<file path="src/rtl/exe_stage_pkg.sv">
// exe_stage_pkg: shared constants and types for the execute stage.
//   - ALU opcode encodings carried on esi_alu_opcode
//   - REG_INVALID: destination address meaning "no register write"
//   - mul/div FSM state encoding and operation kind
//   - is_muldiv(): true for the opcodes handled by the iterative unit
package exe_stage_pkg;

  localparam int DATA_W   = 16;
  localparam int MD_ITER  = 16;                // one iteration per data bit
  localparam int MD_CNT_W = $clog2(MD_ITER);

  // R0 is the hardwired zero register, so addressing it never writes.
  localparam logic [3:0] REG_INVALID = 4'h0;

  localparam logic [7:0] OP_NOP  = 8'h00;
  localparam logic [7:0] OP_ADD  = 8'h01;
  localparam logic [7:0] OP_SUB  = 8'h02;
  localparam logic [7:0] OP_AND  = 8'h03;
  localparam logic [7:0] OP_OR   = 8'h04;
  localparam logic [7:0] OP_XOR  = 8'h05;
  localparam logic [7:0] OP_NOT  = 8'h06;
  localparam logic [7:0] OP_SLL  = 8'h07;
  localparam logic [7:0] OP_SRL  = 8'h08;
  localparam logic [7:0] OP_SRA  = 8'h09;
  localparam logic [7:0] OP_SLT  = 8'h0A;
  localparam logic [7:0] OP_SLTU = 8'h0B;
  localparam logic [7:0] OP_CMP  = 8'h0C;
  localparam logic [7:0] OP_MOV1 = 8'h0D;
  localparam logic [7:0] OP_MOV2 = 8'h0E;
  localparam logic [7:0] OP_MUL  = 8'h10;
  localparam logic [7:0] OP_DIV  = 8'h11;
  localparam logic [7:0] OP_REM  = 8'h12;

  typedef enum logic [1:0] {
    MD_IDLE = 2'd0,
    MD_BUSY = 2'd1,
    MD_DONE = 2'd2
  } md_state_e;

  typedef enum logic [1:0] {
    MD_MUL = 2'd0,
    MD_DIV = 2'd1,
    MD_REM = 2'd2
  } md_op_e;

  function automatic logic is_muldiv(input logic [7:0] op);
    return (op == OP_MUL) || (op == OP_DIV) || (op == OP_REM);
  endfunction

endpackage

</file>
<file path="src/rtl/exe_stage_if.sv">
// exe_stage_if: ID/EX-side inputs and EX/MEM-side outputs of the execute stage.
//   master: upstream/downstream environment (drives esi_*, observes eso_*)
//   slave : the execute stage (observes esi_*, drives eso_*)
//
// Flow control: there is no valid/ready pair. esi_hold=1 from MEM freezes
// this stage completely for that cycle. eso_stall=1 tells ID/EX and earlier
// stages to keep presenting the same instruction; the stage consumes the
// instruction on the first rising edge where eso_stall was 0 in the cycle
// before it.
interface exe_stage_if;
  logic        esi_hold;
  logic [15:0] esi_instr;
  logic [15:0] esi_pc;
  logic [7:0]  esi_alu_opcode;
  logic [15:0] esi_op1;
  logic [15:0] esi_op2;
  logic [3:0]  esi_wreg_addr;
  logic [1:0]  esi_rwe;

  logic [15:0] eso_instr;
  logic [15:0] eso_pc;
  logic [15:0] eso_result;
  logic [15:0] eso_op2;
  logic [3:0]  eso_wreg_addr;
  logic [1:0]  eso_rwe;
  logic        eso_stall;

  modport master (
    output esi_hold, esi_instr, esi_pc, esi_alu_opcode, esi_op1, esi_op2,
           esi_wreg_addr, esi_rwe,
    input  eso_instr, eso_pc, eso_result, eso_op2, eso_wreg_addr, eso_rwe,
           eso_stall
  );

  modport slave (
    input  esi_hold, esi_instr, esi_pc, esi_alu_opcode, esi_op1, esi_op2,
           esi_wreg_addr, esi_rwe,
    output eso_instr, eso_pc, eso_result, eso_op2, eso_wreg_addr, eso_rwe,
           eso_stall
  );
endinterface

</file>
<file path="src/rtl/exe_muldiv.sv">
// exe_muldiv: iterative unsigned multiply / divide / remainder unit.
//   clk, rst   : clock, synchronous active-high reset (aborts any operation)
//   hold       : freezes state, counter and datapath
//   start      : sampled only in IDLE; opcode/op_a/op_b captured then
//   busy, done : BUSY for MD_ITER edges, then DONE for one cycle
//   result     : valid while done=1
//   state      : current FSM state, exported for observation
// Shift-add multiply keeps the low 16 product bits. Restoring division with a
// zero divisor naturally yields quotient 0xFFFF and remainder = dividend.
module exe_muldiv
  import exe_stage_pkg::*;
(
  input  logic              clk,
  input  logic              rst,
  input  logic              hold,
  input  logic              start,
  input  logic [7:0]        opcode,
  input  logic [DATA_W-1:0] op_a,
  input  logic [DATA_W-1:0] op_b,
  output logic              busy,
  output logic              done,
  output logic [DATA_W-1:0] result,
  output md_state_e         state
);

  md_state_e           state_q, state_d;
  logic [MD_CNT_W-1:0] cnt_q;
  md_op_e              kind_q;
  // acc_q: product accumulator (MUL) or partial remainder (DIV/REM)
  // shr_q: multiplier shifting right (MUL) or dividend->quotient shifting left
  // opd_q: multiplicand shifting left (MUL) or divisor (DIV/REM)
  logic [DATA_W-1:0]   acc_q, shr_q, opd_q;
  logic [DATA_W:0]     trial;
  logic                trial_ge;

  assign trial    = {acc_q, shr_q[DATA_W-1]};
  assign trial_ge = trial >= {1'b0, opd_q};

  always_comb begin
    state_d = state_q;
    unique case (state_q)
      MD_IDLE: if (start) state_d = MD_BUSY;
      MD_BUSY: if (cnt_q == MD_CNT_W'(MD_ITER - 1)) state_d = MD_DONE;
      MD_DONE: state_d = MD_IDLE;   // never restarts on the still-present op
      default: state_d = MD_IDLE;
    endcase
  end

  always_ff @(posedge clk) begin
    if (rst) begin
      state_q <= MD_IDLE;
      cnt_q   <= '0;
      kind_q  <= MD_MUL;
      acc_q   <= '0;
      shr_q   <= '0;
      opd_q   <= '0;
    end else if (!hold) begin
      state_q <= state_d;
      case (state_q)
        MD_IDLE: begin
          if (start) begin
            cnt_q  <= '0;
            acc_q  <= '0;
            shr_q  <= op_a;
            opd_q  <= op_b;
            kind_q <= (opcode == OP_MUL) ? MD_MUL :
                      (opcode == OP_DIV) ? MD_DIV : MD_REM;
          end
        end
        MD_BUSY: begin
          cnt_q <= cnt_q + MD_CNT_W'(1);
          if (kind_q == MD_MUL) begin
            if (shr_q[0]) acc_q <= acc_q + opd_q;
            opd_q <= opd_q << 1;
            shr_q <= shr_q >> 1;
          end else begin
            // The restored remainder is always below the divisor, so the
            // 16-bit subtraction cannot lose information.
            acc_q <= trial_ge ? (trial[DATA_W-1:0] - opd_q) : trial[DATA_W-1:0];
            shr_q <= {shr_q[DATA_W-2:0], trial_ge};
          end
        end
        default: ;
      endcase
    end
  end

  assign busy   = (state_q == MD_BUSY);
  assign done   = (state_q == MD_DONE);
  assign result = (kind_q == MD_DIV) ? shr_q : acc_q;
  assign state  = state_q;

endmodule

</file>
<file path="src/rtl/exe_stage.sv">
// exe_stage: execute stage of the 16-bit pipeline with EX/MEM output latch.
//   esi_clk, esi_rst : clock, synchronous active-high reset
//   bus (slave)      : esi_* from ID/EX plus esi_hold from MEM;
//                      eso_* latched outputs plus eso_stall to ID/EX
// Single-cycle ALU results are registered one edge after presentation.
// Optional macro EXE_MULDIV_EN adds the iterative MUL/DIV/REM unit: the
// stage stalls upstream for 17 cycles, latches bubbles meanwhile, and writes
// the result on the edge leaving DONE. Without it, MUL/DIV/REM produce 0 with
// rwe forced to 0 and eso_stall follows esi_hold.
module exe_stage
  import exe_stage_pkg::*;
(
  input logic         esi_clk,
  input logic         esi_rst,
  exe_stage_if.slave  bus
);

  logic [DATA_W-1:0] a, b, alu_res, next_result;
  logic [1:0]        rwe_in;
  logic              load_bubble, md_stall;

  logic [DATA_W-1:0] instr_q, pc_q, result_q, op2_q;
  logic [3:0]        wreg_q;
  logic [1:0]        rwe_q;

  assign a = bus.esi_op1;
  assign b = bus.esi_op2;

  always_comb begin
    alu_res = '0;
    case (bus.esi_alu_opcode)
      OP_NOP:  alu_res = '0;
      OP_ADD:  alu_res = a + b;
      OP_SUB:  alu_res = a - b;
      OP_AND:  alu_res = a & b;
      OP_OR:   alu_res = a | b;
      OP_XOR:  alu_res = a ^ b;
      OP_NOT:  alu_res = ~a;
      OP_SLL:  alu_res = a << b[3:0];
      OP_SRL:  alu_res = a >> b[3:0];
      OP_SRA:  alu_res = $signed(a) >>> b[3:0];
      OP_SLT:  alu_res = {15'b0, ($signed(a) < $signed(b))};
      OP_SLTU: alu_res = {15'b0, (a < b)};
      OP_CMP:  alu_res = {15'b0, (a != b)};
      OP_MOV1: alu_res = a;
      OP_MOV2: alu_res = b;
      default: alu_res = '0;
    endcase
  end

`ifdef EXE_MULDIV_EN
  logic              md_start, md_busy, md_done;
  logic [DATA_W-1:0] md_result;
  md_state_e         md_state;

  assign md_start = (md_state == MD_IDLE) && is_muldiv(bus.esi_alu_opcode);

  exe_muldiv u_muldiv (
    .clk    (esi_clk),
    .rst    (esi_rst),
    .hold   (bus.esi_hold),
    .start  (md_start),
    .opcode (bus.esi_alu_opcode),
    .op_a   (a),
    .op_b   (b),
    .busy   (md_busy),
    .done   (md_done),
    .result (md_result),
    .state  (md_state)
  );

  // Stall is raised combinationally in the accept cycle so ID/EX keeps the
  // mul/div instruction on our inputs until DONE.
  assign md_stall    = md_start || md_busy;
  assign load_bubble = md_start || md_busy;
  assign next_result = md_done ? md_result : alu_res;
  assign rwe_in      = bus.esi_rwe;
`else
  assign md_stall    = 1'b0;
  assign load_bubble = 1'b0;
  assign next_result = alu_res;
  assign rwe_in      = is_muldiv(bus.esi_alu_opcode) ? 2'b00 : bus.esi_rwe;
`endif

  assign bus.eso_stall = !esi_rst && (bus.esi_hold || md_stall);

  always_ff @(posedge esi_clk) begin
    if (esi_rst) begin
      instr_q  <= '0;
      pc_q     <= '0;
      result_q <= '0;
      op2_q    <= '0;
      wreg_q   <= REG_INVALID;
      rwe_q    <= '0;
    end else if (!bus.esi_hold) begin
      pc_q  <= bus.esi_pc;
      op2_q <= bus.esi_op2;
      if (load_bubble) begin
        instr_q  <= '0;
        result_q <= '0;
        wreg_q   <= REG_INVALID;
        rwe_q    <= '0;
      end else begin
        instr_q  <= bus.esi_instr;
        result_q <= next_result;
        wreg_q   <= bus.esi_wreg_addr;
        rwe_q    <= rwe_in;
      end
    end
  end

  assign bus.eso_instr     = instr_q;
  assign bus.eso_pc        = pc_q;
  assign bus.eso_result    = result_q;
  assign bus.eso_op2       = op2_q;
  assign bus.eso_wreg_addr = wreg_q;
  assign bus.eso_rwe       = rwe_q;

endmodule

</file>
<file path="src/flat_wrapper.sv">
// flat-port wrapper written by rule: the top's interface ports become plain ports
module exe_stage_flat import exe_stage_pkg::*;
  (esi_clk, esi_rst, bus_esi_hold, bus_esi_instr, bus_esi_pc, bus_esi_alu_opcode, bus_esi_op1, bus_esi_op2, bus_esi_wreg_addr, bus_esi_rwe, bus_eso_instr, bus_eso_pc, bus_eso_result, bus_eso_op2, bus_eso_wreg_addr, bus_eso_rwe, bus_eso_stall);
  exe_stage_if bus_i ();
  input logic esi_clk;
  input logic esi_rst;
  input wire logic [$bits(bus_i.esi_hold)-1:0] bus_esi_hold;
  input wire logic [$bits(bus_i.esi_instr)-1:0] bus_esi_instr;
  input wire logic [$bits(bus_i.esi_pc)-1:0] bus_esi_pc;
  input wire logic [$bits(bus_i.esi_alu_opcode)-1:0] bus_esi_alu_opcode;
  input wire logic [$bits(bus_i.esi_op1)-1:0] bus_esi_op1;
  input wire logic [$bits(bus_i.esi_op2)-1:0] bus_esi_op2;
  input wire logic [$bits(bus_i.esi_wreg_addr)-1:0] bus_esi_wreg_addr;
  input wire logic [$bits(bus_i.esi_rwe)-1:0] bus_esi_rwe;
  output wire logic [$bits(bus_i.eso_instr)-1:0] bus_eso_instr;
  output wire logic [$bits(bus_i.eso_pc)-1:0] bus_eso_pc;
  output wire logic [$bits(bus_i.eso_result)-1:0] bus_eso_result;
  output wire logic [$bits(bus_i.eso_op2)-1:0] bus_eso_op2;
  output wire logic [$bits(bus_i.eso_wreg_addr)-1:0] bus_eso_wreg_addr;
  output wire logic [$bits(bus_i.eso_rwe)-1:0] bus_eso_rwe;
  output wire logic [$bits(bus_i.eso_stall)-1:0] bus_eso_stall;
  assign bus_i.esi_hold = bus_esi_hold;
  assign bus_i.esi_instr = bus_esi_instr;
  assign bus_i.esi_pc = bus_esi_pc;
  assign bus_i.esi_alu_opcode = bus_esi_alu_opcode;
  assign bus_i.esi_op1 = bus_esi_op1;
  assign bus_i.esi_op2 = bus_esi_op2;
  assign bus_i.esi_wreg_addr = bus_esi_wreg_addr;
  assign bus_i.esi_rwe = bus_esi_rwe;
  assign bus_eso_instr = bus_i.eso_instr;
  assign bus_eso_pc = bus_i.eso_pc;
  assign bus_eso_result = bus_i.eso_result;
  assign bus_eso_op2 = bus_i.eso_op2;
  assign bus_eso_wreg_addr = bus_i.eso_wreg_addr;
  assign bus_eso_rwe = bus_i.eso_rwe;
  assign bus_eso_stall = bus_i.eso_stall;
  exe_stage u_core (.esi_clk(esi_clk), .esi_rst(esi_rst), .bus(bus_i));
endmodule
</file>
<file path="config.mk">
export PLATFORM = asap7
export DESIGN_NAME = exe_stage_flat
export DESIGN_NICKNAME = d
export VERILOG_FILES = /design/src/rtl/exe_stage_pkg.sv /design/src/rtl/exe_stage_if.sv /design/src/rtl/exe_muldiv.sv /design/src/rtl/exe_stage.sv /design/src/flat_wrapper.sv
export SDC_FILE = /design/constraint.sdc
export NUM_CORES = 1
export LEC_CHECK = 0
export BUFFER_PORTS_ARGS = -buffer_cell BUFx2_ASAP7_75t_R
export CAP_MARGIN = 10
export CORE_ASPECT_RATIO = 0.8
export CORE_MARGIN = 0.5
export CORE_UTILIZATION = 57
export CORNER = WC
export CTS_BUF_LIST = BUFx4_ASAP7_75t_R BUFx8_ASAP7_75t_R
export CTS_CLUSTER_DIAMETER = 15
export DETAILED_ROUTE_END_ITERATION = 8
export PLACE_DENSITY = 0.91
export SYNTH_ARGS = -nofsm -noshare
export SYNTH_HDL_FRONTEND = slang
export SYNTH_SLANG_ARGS = --single-unit
</file>
<file path="constraint.sdc">
# times in ps, capacitances in fF
create_clock -name esi_clk -period 1150 [get_ports esi_clk]
set_input_delay 57.5 -clock esi_clk [delete_from_list [all_inputs] [get_ports esi_clk]]
set_output_delay 57.5 -clock esi_clk [all_outputs]
set_load 3 [all_outputs]
</file>
**After elaboration in Yosys (flattened, before gate mapping)**

Cells that the tools add are included.

- Output and inout bits: 71
- ROM bits: 0
- Bits in writable memories: 0
- Register bits after elaboration: 70
- Input bits: 81
- Word-level logic and storage cells: 41
- Bits in latches: 0
- Memories kept: 0

- Divide/modulo/power cells: 0
- Shift-type cells: 3
- Reduce and logical (&&, ||, !) cells: 4
- Eq/ne operators: 18
- Order comparisons: 2
- $add $sub $neg: 2
- $mul: 0
- Bitwise gates (word level): 4
- Mux-type cells: 2

Operator list:

| cell | number |
|---|---|
| case mux 16 bit (14 select lines) | 1 |
| == test 8 x 4 -> 1 bit (second input constant) | 7 |
| == test 8 x 3 -> 1 bit (second input constant) | 4 |
| < comparator 16 bit | 2 |
| == test 8 x 5 -> 1 bit (second input constant) | 3 |
| adder 16 bit | 1 |
| bitwise AND 16 bit | 1 |
| == test 8 x 2 -> 1 bit (second input constant) | 2 |
| != test 16 bit | 1 |
| inverter 16 bit | 1 |
| OR 16 bit | 1 |
| << shifter 16 x 4 -> 16 bit | 1 |
| right shift 16 x 4 -> 16 bit | 1 |
| >>> shifter 16 x 4 -> 16 bit | 1 |
| subtractor 16 bit | 1 |
| bitwise XOR 16 bit | 1 |
| == test 8 x 1 -> 1 bit (second input constant) | 1 |
| logical OR 1 bit | 2 |
| two-way mux 2 bit | 1 |
| logical AND 1 bit | 1 |
| logical NOT 1 bit | 1 |

**Depth between registers and ports, before layout**

Gate-level depths: netlist of run 1.

- Depth in word-level cells: 4
- Depth in mapped cells: 14
- Depth with buffers taken out: 13

**Worst setup path after synthesis of run 1**

OpenSTA, ideal clock, no wires.

- Path type: input to register
- Start point: input port bus_esi_op2[6]
- End point: register u_core.result_q[15], in the netlist u_core.bus.eso_result[15]
- Setup time: 29.9 ps
- Buffers on the path: 1
- Data required time: 1120.1 ps
- Path slack: 484.2 ps
- Cell stages on the path: 14
- Data arrival time: 635.9 ps
- Cells stage by stage: BUFx2 > XNOR2x2 > AND4x1 > OA31x2 > OAI21x1 > AO21x1 > MAJx2 > MAJx2 > FAx1 > INVx1 > OA222x2 > OA211x2 > OA211x2 > OAI22x1

- Longest elaborated chain between the ends: 2

RTL lines:

| element | line | RTL |
|---|---|---|
| start: declaration | flat_wrapper.sv:12 | `input wire logic [$bits(bus_i.esi_op2)-1:0] bus_esi_op2;` |
| subtractor 16 bit or adder 16 bit (tied branches) | exe_stage.sv:34, exe_stage.sv:33 |  |
| case mux 16 bit (14 select lines) * | exe_stage.sv:31 | `case (bus.esi_alu_opcode)` |
| end signal: assignment | exe_stage.sv:105 | `result_q <= next_result;` |
| end: declaration | exe_stage.sv:22 | `logic [DATA_W-1:0] instr_q, pc_q, result_q, op2_q;` |

Every way passes the cells marked *; elsewhere a longest branch is shown, timed or not.
A chain may end at the register's enable or synchronous reset.

**Worst setup path after layout of run 1**

- Start point: input port bus_esi_op2[1]
- End point: register u_core.result_q[15], in the netlist u_core.bus.eso_result[15]

- Longest elaborated chain between the ends: 2

RTL lines:

| element | line | RTL |
|---|---|---|
| subtractor 16 bit (tied with other cells) | exe_stage.sv:34 | `OP_SUB: alu_res = a - b;` |
| case mux 16 bit (14 select lines) * | exe_stage.sv:31 |  |

Marks and branches as above.

==> results of run 1 <==
-- kinds of logic (layout without fill, tap and decap cells) --
group	Yosys count	in the layout
compound gates	336	336
simple gates	297	297
buf+inv	266	300
flops	70	70
xor+xnor	38	38
fa+ha+maj	17	17
-- worst max-delay path: cells and delay by family --
family,cells,cell delay (ps)
AO/OA/AOI/OAI,8,380
adder cells (fa/ha/maj),3,146
buffers and inverters,3,175
-- layer usage --
metal / vias up / global-route usage, %
M7: - / 0
M6: 0 / 0
M5: 16 / 2.574
M4: 175 / 9.334
M3: 1160 / 28.26
M2: 5035 / 35.72
M1: 3619 / -
-- worst max-delay path by stage --
stage | start | endpoint | cells past startpoint
after floorplan | bus_esi_op2[6] | u_core.bus.eso_result[15]$_SDFFE_PP0N_ | 14
after global placement | bus_esi_op2[1] | u_core.bus.eso_result[15]$_SDFFE_PP0N_ | 14
after detailed placement | bus_esi_op2[1] | u_core.bus.eso_result[15]$_SDFFE_PP0N_ | 14
after CTS | bus_esi_op2[1] | u_core.bus.eso_result[15]$_SDFFE_PP0N_ | 14
after global routing | bus_esi_op2[1] | u_core.bus.eso_result[15]$_SDFFE_PP0N_ | 14
final | bus_esi_op2[1] | u_core.bus.eso_result[15]$_SDFFE_PP0N_ | 14
-- registers in the layout, indices dropped and copies added, names as in the netlist --
| register | cells |
|---|---|
| u_core.bus.eso_rwe | 2 |
| u_core.bus.eso_instr | 16 |
| u_core.bus.eso_result | 16 |
| u_core.bus.eso_wreg_addr | 4 |
| u_core.bus.eso_op2 | 16 |
| u_core.bus.eso_pc | 16 |
-- area by class of cell --
type	instances	area share, %
clock buffers	10	0.9258
clock inverters	6	0.6295
inverters	122	4.543
multi-input cells	688	64.33
flip-flops and latches	70	17.28
well taps	92	2.271
repair buffers	162	10.02
-- cells in the final DEF (no fill, tap or decap), types with 15 or more instances in the layout --
cell / Yosys / routed
MAJx2: 15 / 15
XNOR2x2: 25 / 25
AO21x1: 60 / 60
INVx1: 122 / 120
OR2x2: 75 / 75
OR4x1: 15 / 15
AO221x1: 20 / 20
OA21x2: 38 / 38
NOR2x1: 22 / 22
OR3x1: 35 / 35
DFFHQNx1: 70 / 70
OA211x2: 123 / 123
AND3x1: 20 / 20
AND2x2: 48 / 48
AOI21x1: 17 / 17
NAND2x1: 54 / 54
BUFx2: 139 / 160
-- report_power, final --
group          switching (mW)  total [mW]  internal, mW  leakage, nW
clock network          0.0222      0.0378        0.0155         26.8
logic                  0.0382      0.0743        0.0349         1110
registers             0.00139      0.0619        0.0603          198
-- per-stage QoR --
stage          power, mW  utilization, %  hold WS (ps)  cells
4_1_cts           0.1727           60.94         9.037   1150
3_5_place_dp      0.1367           59.91         88.42   1132
6_report          0.1739           60.94         7.792   1150
5_1_grt           0.1784           60.94         6.891   1150
2_1_floorplan     0.1266               -         84.26   1024
3_3_place_gp      0.1359           59.91         88.38   1132
==> summary.md, run 1 <==
| Metric | Value |
|---|---|
| Reg area | just over 20 um2 |
| Pleak | about 1300 nW |
| Final nets | between 1k and 1.5k |
| Final instance area | 118.1 um2 |
| Compound-Gate Fraction of Synth Area | a little over a third |
| Critical Path Max Stage Delay | around 110 ps |
| Yosys warnings | 1 |
| # DRC | 0 |
| Vias per cell | slightly below 9 |
| Clk slew on worst S/H paths | about 39 ps |
| CTS tree | done |
| CTS max path bufs | 2 |
| Worst r2r src | u_core.bus.eso_result[15]$_SDFFE_PP0N_ |
| R2r worst-path depth | 3 |
| Xor and xnor area share after synthesis | 5.424% |
| Die Ht | approximately 14 um |
| Number of global-route vias before repair | between 8k and 9k |
| Pwr dens | 1473 mW/mm2 |
| Largest net degree at the start of global routing | 45 |
| Crit-path max FO | 26 |
| Adder-Cell Fraction of Synth Area | under 10% |
| Post-synth top cells | BUFx2, OA211x2, INVx1, OR2x2, DFFHQNx1 |
| # diodes | 0 |
| Drt first-iter violations | 390 |
| Clock Tree Root | BUFx4 |
| Final worst slack | about 450 ps |
| First-pass GRT wire length | approximately 4500 um |
| Wire length on M2 | 927 um |
| Worst path cell trace | BUFx3 -> INVx1 -> OA222x2 -> OA31x2 -> OAI21x1 -> AO21x1 -> MAJx2 -> MAJx2 -> FAx1 -> INVx1 -> OA222x2 -> OA211x2 -> OA211x2 -> OAI22x1 |
| Top cells by area, synth | DFFHQNx1, OA211x2, BUFx2 |
| Hold-fix buffers, CTS | 2 |
| Setup TNS | 0 ps |
| Top cell type's share of synthesized area | roughly 18% |
| CTS Buf Count | 9 |
| Initial cell density of the core | approximately 58% |
| Hold Startpoint | esi_rst |
| Peak supply drop | approximately 0.90 mV |
| 1st-pass router iterations | 6 |
| Post-synthesis sequential area ratio | 18.17% |
| Syn Std Cell Area | about 110 um2 |
| Die X-Extent | about 17 um |
| Top-count cell post-synth | BUFx2 |
| Hold Violations, Final | 0 |
| Area share of and/or/nand/nor cells after synthesis | roughly a quarter |
| Outcome | completed |
| Setup Skew | 0 ps |
| Max Slew Vio Count | 0 |
| Final setup violation count | 0 |
| CP endpoint kind | flop |
| Critical-path top delay cell | INVx1 |
| Crit path DAT | ~770 ps |
| WHS Path Cells | 2 |
| Hold crit path type | in -> reg |
| Period minus WS final | slightly below 700 ps |
| Largest family of logic cells by synthesized area | compound AO/OA/AOI/OAI gates |
| Hold EP | u_core.bus.eso_result[1]$_SDFFE_PP0N_ |
| # fillers | 946 |
| Net count after synthesis | 1,107 |
| Syn_area_per_cell | between 0.1 and 0.15 um2 |
| Core area | around 190 um2 |
| M4 routed WL | 641 um |
| # resized after CTS | 0 |
| Netlist cell types | 40 |
| Post-DRT Antenna Nets | 0 |
| Critical path class | in -> reg |
| Placed cell areas | 116.1 um2 |
| WL per Instance | approximately 2.6 um |
| RSZ-0062 raised after global routing | false |
| Post-synthesis sequential element count | 70 |
| Main synth FF type | DFFHQNx1 |
| FF-to-FF setup slack | 937 ps |
| WL M3 | about 1300 um |
| Number of H-tree levels | 3 |
| Fraction of registers with async set/reset | 0% |
| Pin slew with the least headroom to its limit | approximately 260 ps |
| Multi-input logic area | roughly 76 um2 |
| GR Overflow Total | 0 |
| Final period util | between 60% and 70% |
| Fmax achieved | roughly 1.4 GHz |
| Post-Route WL | 2993 um |
| Die ar. | approximately 230 um2 |
| Worst path required time | about 1200 ps |
| Tot GR Track Use | between 15 and 20% |
| Synth Instances | approximately 1k |
| Max-cap viol count | 0 |
| RR Endpoint | u_core.bus.eso_result[15]$_SDFFE_PP0N_ |
| Synth area leader | DFFHQNx1 |
| Worst skew pair latency | roughly 92 ps |
| Post-CTS setup buffers | 0 |
| Detailed Place HPWL | roughly 2300 um |
| GP Congestion | between 0.7 and 0.8 |
| Area grow syn2layout | 5.127% |
| CP startpoint kind | primary input |
| Boundary Pins | ~150 |
| Pre-CTS WS | 368.6 ps |
| Port Buffers | 151 |
| Uppermost layer routed | M6 |
| Vias | 10.01k |
| FP Rows | between 40 and 50 |
| TritonCTS Sinks | 70 |
| Layout cell share with drive strength beyond 1 | between 50 and 60% |
| Max transition margin | between 10% and 20% |
Note: power is estimated with default switching activity, not from simulation.
==> run 2, diff against run 1 <==
CORE_UTILIZATION = 53   (was 57)
PLACE_DENSITY = 0.89   (was 0.91)
clock period = 580 ps   (was 1150 ps; I/O delays follow)
==> summary.md, run 2 (same netlist as run 1, synthesis figures left out) <==
| Metric | Value |
|---|---|
| Outcome | completed (unchanged) |
| Clk slew on worst S/H paths | 39 ps (about the same) |
| Core area | 210.0 um2 (was 193.8 um2) |
| Area grow syn2layout | 11.20% (was 5.127%) |
| FP Rows | 48 (was 46) |
| # DRC | 0 (unchanged) |
| Worst skew pair latency | 93 ps (was 92 ps) |
| Post-Route WL | 3072 um (was 2993 um) |
| Boundary Pins | 152 (unchanged) |
| 1st-pass router iterations | 4 (was 6) |
| Number of H-tree levels | 3 (unchanged) |
| Vias | 10.30k (was 10.01k) |
| Post-Layout Cell Count | 1,246 (was 1,150) |
| Critical-path top delay cell | OA211x2 (was INVx1) |
| CTS tree | done (unchanged) |
| Peak supply drop | 2.157 mV (was 0.9005 mV) |
| Vias per cell | 8.265 (was 8.700) |
| CTS Buf Count | 9 (unchanged) |
| Max-cap viol count | 0 (unchanged) |
| CP startpoint kind | primary input (unchanged) |
| Crit path DAT | 604 ps (was 765 ps) |
| Commonest non-fill, non-tap cell in the layout | BUFx2 (unchanged) |
| Final nets | 1,228 (was 1,136) |
| Final period util | around 92% |
| Number of global-route vias before repair | 9,036 (was 8,726) |
| # diodes | 0 (unchanged) |
| Pin slew with the least headroom to its limit | 237.5 ps (was 263.2 ps) |
| Detailed Place HPWL | 2396 um (was 2255 um) |
| Final worst slack | 45.92 ps (was 454.6 ps) |
| Setup Skew | 0 ps (unchanged) |
| CP endpoint kind | flop (unchanged) |
| Hold-fix buffers, CTS | 8 (was 2) |
| Pwr dens | 2830 mW/mm2 (was 1473 mW/mm2) |
| Finished Core Util | 59.51% (was 60.94%) |
| # fillers | 1,048 (was 946) |
| Die X-Extent | 17.28 um (was 16.70 um) |
| Crit-path max FO | 4 (was 26) |
| Max transition margin | 25.78% (was 17.74%) |
| Critical Path Max Stage Delay | 56 ps (was 105 ps) |
| Post-DRT Antenna Nets | 0 (unchanged) |
| Initial cell density of the core | 53.51% (was 57.97%) |
| Hold Violations, Final | 0 (unchanged) |
| Total Power | 0.3536 mW (was 0.1739 mW) |
| WL per Instance | 2.465 um (was 2.603 um) |
| Critical path class | in -> reg (unchanged) |
| Max Slew Vio Count | 0 (unchanged) |
| Drt first-iter violations | 433 (was 390) |
| Worst path required time | 650 ps (was 1220 ps) |
| Pleak | 1437 nW (was 1333 nW) |
| RSZ-0062 raised after global routing | false (unchanged) |
| Placed Cells incl. Taps | 1,222 (was 1,132) |
| Clock Tree Root | BUFx4 (unchanged) |
| Post-CTS setup buffers | 0 (unchanged) |
| Final setup violation count | 0 (unchanged) |
| Hold crit path type | in -> reg (unchanged) |
| First-pass GRT wire length | 4641 um (was 4496 um) |
| GR Overflow Total | 0 (unchanged) |
| TritonCTS Sinks | 70 (unchanged) |
| Largest net degree at the start of global routing | 78 (was 45) |
| Period minus WS final | roughly 530 ps |
| Pre-CTS WS | -46.45 ps (was 368.6 ps) |
| Die Ht | 14.02 um (was 13.56 um) |
| Most frequent cells in the layout | BUFx2, OA211x2, INVx1, OR2x2, DFFHQNx1 (unchanged) |
| Setup TNS | 0 ps (unchanged) |
| Fmax achieved | around 1.9 GHz |
| Die ar. | 242.3 um2 (was 226.3 um2) |
| Port Buffers | 151 (unchanged) |
| Layout cell share with drive strength beyond 1 | 55.04% (was 50.95%) |
| # resized after CTS | 0 (unchanged) |
| Worst path cell trace | BUFx2 -> XNOR2x2 -> AND4x1 -> OA31x2 -> OAI21x1 -> AO21x1 -> MAJx2 -> MAJx2 -> FAx1 -> INVx1 -> OA222x2 -> OA211x2 -> OA211x2 -> OAI22x1 (was BUFx3 -> INVx1 -> OA222x2 -> OA31x2 -> OAI21x1 -> AO21x1 -> MAJx2 -> MAJx2 -> FAx1 -> INVx1 -> OA222x2 -> OA211x2 -> OA211x2 -> OAI22x1) |
| Tot GR Track Use | 14.88% (was 15.54%) |
| GP Congestion | 0.7029 (was 0.7225) |
| CTS max path bufs | 2 (unchanged) |
-- run 2: through the flow --
step | instance area [um2] | hold slack (ps)
floorplan | 113.0 | 65.71
global placement | 122.7 | 66.01
detailed placement | 122.7 | 66.73
CTS | 124.9 | 8.942
global route | 124.9 | 3.842
finish | 124.9 | 9.947
-- run 2: worst paths after layout --
kind | from | endpoint | slack [ps] | cells past startpoint
setup reg to reg | u_core.bus.eso_result[15]$_SDFFE_PP0N_ | u_core.bus.eso_result[15]$_SDFFE_PP0N_ | 362 | 3
hold reg to reg | u_core.bus.eso_result[1]$_SDFFE_PP0N_ | u_core.bus.eso_result[1]$_SDFFE_PP0N_ | 88 | 1
setup / recovery | bus_esi_op2[4] | u_core.bus.eso_result[15]$_SDFFE_PP0N_ | 46 | 14
hold / removal | bus_esi_pc[15] | u_core.bus.eso_pc[15]$_SDFFE_PP0N_ | 10 | 3
-- run 2: area by class of cell --
cell class	instances	area, um2	area share, %
well taps	96	2.799	2.241
inverters	122	5.395	4.318
clock buffers	10	1.094	0.8752
repair buffers	254	18.71	14.97
clock inverters	6	0.5540	0.4435
flip-flops and latches	70	20.41	16.34
multi-input cells	688	75.98	60.81
-- run 2: worst max-delay path: cells and delay by family --
kind                     cells  cell delay (ps)
AO/OA/AOI/OAI                7              287
adder cells (fa/ha/maj)      3              141
buffers and inverters        2               51
AND/OR/NAND/NOR              1               48
XOR/XNOR                     1               47
-- run 2: where the power goes --
part	internal, mW	leakage (nW)	switching (mW)	total, mW
clock	0.0310	27.3	0.0446	0.0756
combinational	0.0761	1210	0.0783	0.156
sequential	0.120	198	0.00265	0.122
-- run 2: routing by layer --
layer,GRT usage [%],vias up,wire [um]
M7,0,-,0
M6,0,0,8
M5,2.325,10,102
M4,7.557,157,613
M3,27.75,1105,1369
M2,34.91,5222,977
M1,-,3804,-
==> run 3, diff against run 2 <==
SYNTH_HIERARCHICAL = 1   (was default)
SYNTH_MINIMUM_KEEP_SIZE = 0   (was default)
==> summary.md, run 3 <==
| Metric | Value |
|---|---|
| CTS Buf Count | 9 (unchanged) |
| GP Congestion | 0.7117 (was 0.7029) |
| FP Rows | 48 (unchanged) |
| Final period util | 81.35% (was 92.08%) |
| Vias per cell | 8.705 (was 8.265) |
| 1st-pass router iterations | 4 (unchanged) |
| Max Slew Vio Count | 0 (unchanged) |
| Syn Std Cell Area | 115.0 um2 (was 112.4 um2) |
| Total Power | 0.3572 mW (was 0.3536 mW) |
| Core area | 212.8 um2 (was 210.0 um2) |
| Pwr dens | 2898 mW/mm2 (was 2830 mW/mm2) |
| Outcome | completed (unchanged) |
| Most frequent cells in the layout | BUFx2, OA211x2, INVx1, OR2x2, DFFHQNx1 (unchanged) |
| Worst path required time | 648 ps (was 650 ps) |
| Max transition margin | 12.22% (was 25.78%) |
| Critical-path top delay cell | OR3x1 (was OA211x2) |
| Post-DRT Antenna Nets | 0 (unchanged) |
| Hold-fix buffers, CTS | 5 (was 8) |
| Boundary Pins | 152 (unchanged) |
| CP delay by family, top | simple AND/OR/NAND/NOR gates (was compound AO/OA/AOI/OAI gates) |
| Final nets | 1,194 (was 1,228) |
| Layout cell share with drive strength beyond 1 | 52.60% (was 55.04%) |
| Peak supply drop | 2.141 mV (was 2.157 mV) |
| Tot GR Track Use | 15.25% (was 14.88%) |
| Placed Cells incl. Taps | 1,190 (was 1,222) |
| CTS max path bufs | 2 (unchanged) |
| Period minus WS final | 471.9 ps (was 534.1 ps) |
| Top-count cell post-synth | BUFx2 (unchanged) |
| Worst skew pair latency | 96 ps (was 93 ps) |
| Fmax achieved | 2.119 GHz (was 1.872 GHz) |
| Syn_area_per_cell | 0.1092 um2 (was 0.1097 um2) |
| Initial cell density of the core | 54.04% (was 53.51%) |
| Area grow syn2layout | 7.241% (was 11.20%) |
| Max-cap viol count | 0 (unchanged) |
| Vias | 10.55k (was 10.30k) |
| Final instance area | 123.3 um2 (was 124.9 um2) |
| Top cell by count, worst path | OA211x2 |
| Post-synthesis sequential area ratio | 17.76% (was 18.17%) |
| Port Buffers | 151 (unchanged) |
| Largest net degree at the start of global routing | 65 (was 78) |
| Netlist cell types | 43 (was 40) |
| First-pass GRT wire length | 4785 um (was 4641 um) |
| Crit path DAT | 540 ps (was 604 ps) |
| Number of H-tree levels | 3 (unchanged) |
| Final worst slack | 108.1 ps (was 45.92 ps) |
| Clk slew on worst S/H paths | 47 ps (was 39 ps) |
| Post-synthesis sequential element count | 70 (unchanged) |
| Placed cell areas | 120.6 um2 (was 122.7 um2) |
| Top cell type's share of synthesized area | 17.76% (was 18.17%) |
| Setup TNS | 0 ps (unchanged) |
| Setup Skew | 0 ps (unchanged) |
| Commonest non-fill, non-tap cell in the layout | BUFx2 (unchanged) |
| Top cells by area, synth | DFFHQNx1, OA211x2, BUFx2 (unchanged) |
| Post-synth top cells | BUFx2, OA211x2, INVx1, OR2x2, DFFHQNx1 (unchanged) |
| Die Ht | 14.17 um (was 14.02 um) |
| Fraction of registers with async set/reset | 0% (unchanged) |
| Hold crit path type | in -> reg (unchanged) |
| Hold Violations, Final | 0 (unchanged) |
| Synth area leader | DFFHQNx1 (unchanged) |
| Detailed Place HPWL | 2461 um (was 2396 um) |
| Crit-path max FO | 10 (was 4) |
| TritonCTS Sinks | 70 (unchanged) |
| Critical path class | in -> reg (unchanged) |
| Yosys warnings | 33 (was 1) |
| RSZ-0062 raised after global routing | false (unchanged) |
| Final hold slack | 7.000 ps (was 9.947 ps) |
| Clock Tree Root | BUFx4 (unchanged) |
| Final setup violation count | 0 (unchanged) |
| Main synth FF type | DFFHQNx1 (unchanged) |
| Die X-Extent | 17.47 um (was 17.28 um) |
| WP buf/inv | 1 (was 2) |
| Pre-CTS WS | 26.16 ps (was -46.45 ps) |
| Post-CTS setup buffers | 0 (unchanged) |
| Drt first-iter violations | 334 (was 433) |
| Pin slew with the least headroom to its limit | 280.9 ps (was 237.5 ps) |
| # DRC | 0 (unchanged) |
| # resized after CTS | 0 (unchanged) |
| CP startpoint kind | primary input (unchanged) |
| Synth Instances | 1,053 (was 1,024) |
| Die ar. | 247.5 um2 (was 242.3 um2) |
| # diodes | 0 (unchanged) |
| Number of global-route vias before repair | 9,128 (was 9,036) |
| Worst path cell trace | BUFx2 -> OR4x1 -> OR3x1 -> OR2x2 -> AO21x1 -> OA211x2 -> OA211x2 -> OA211x2 -> AOI211x1 (was BUFx2 -> XNOR2x2 -> AND4x1 -> OA31x2 -> OAI21x1 -> AO21x1 -> MAJx2 -> MAJx2 -> FAx1 -> INVx1 -> OA222x2 -> OA211x2 -> OA211x2 -> OAI22x1) |
| Pleak | 1429 nW (was 1437 nW) |
| WL per Instance | 2.644 um (was 2.465 um) |
| CP endpoint kind | flop (unchanged) |
| Critical Path Max Stage Delay | 98 ps (was 56 ps) |
| Net count after synthesis | 1,136 (was 1,107) |
| Post-Route WL | 3205 um (was 3072 um) |
| # fillers | 1,037 (was 1,048) |
| GR Overflow Total | 0 (unchanged) |
| Finished Core Util | 57.95% (was 59.51%) |
| CTS tree | done (unchanged) |
| Post-Layout Cell Count | 1,212 (was 1,246) |
## run 3: changes by cell type after synthesis, sizes merged, moves of 5 or more
cell | before | now
AO21 | 60 | 69
OAI22 | 8 | 2
AOI21 | 17 | 11
AND3 | 20 | 25
NOR2 | 22 | 34
AO22 | 9 | 16
AND4 | 12 | 17
OA21 | 38 | 53
NOR3 | 0 | 8
OR5 | 8 | 3
OR3 | 35 | 30
AO221 | 20 | 15
## run 3: cells by family after synthesis
kind of cell | after synthesis | share of synthesized area (%)
AND/OR/NAND/NOR | 314 | 24.97
AO/OA/AOI/OAI | 355 | 36.39
buffers and inverters | 264 | 14.12
adder cells (fa/ha/maj) | 13 | 1.611
flip-flops | 70 | 17.76
XOR/XNOR | 37 | 5.162
## run 3: tightest hold or removal path, delay by kind of cell
family                 cells  cell delay, ps
buffers and inverters      1              19
AO/OA/AOI/OAI              1              33
AND/OR/NAND/NOR            1              24
## run 3: worst paths after layout
kind / from / to / slack [ps] / cells after the start
worst max-delay path: bus_esi_alu_opcode[5] / u_core/bus.eso_result[8]$_SDFFE_PP0N_ / 108 / 9
worst min-delay path: bus_esi_wreg_addr[1] / u_core/bus.eso_wreg_addr[1]$_SDFFE_PP0N_ / 7 / 3
worst max register to register: u_core/bus.eso_result[15]$_SDFFE_PP0N_ / u_core/bus.eso_result[15]$_SDFFE_PP0N_ / 370 / 3
worst min register to register: u_core/bus.eso_result[7]$_SDFFE_PP0N_ / u_core/bus.eso_result[7]$_SDFFE_PP0N_ / 90 / 1
## run 3: layer usage
layer / global-route usage (%) / wire (um) / up-vias
M7: 0 / 0 / -
M2: 37.05 / 1082 / 5390
M3: 26.87 / 1346 / 1213
M5: 2.986 / 112 / 10
M4: 7.567 / 646 / 163
M1: - / - / 3774
M6: 0.3714 / 17 / 0
## run 3: layout make-up
type	count	area, um2	share of cell area (%)
clock buffer	9	0.9185	0.7450
clock inverter	7	1.371	1.112
inverter	121	5.336	4.328
multi-input combinational	719	78.38	63.58
sequential	70	20.41	16.56
tap	96	2.799	2.271
timing repair buffer	190	14.07	11.41
## run 3: power by group
part / switching (mW) / internal, mW
Sequential: 0.00253 / 0.119
Combinational: 0.0794 / 0.0733
Clock: 0.0522 / 0.0290
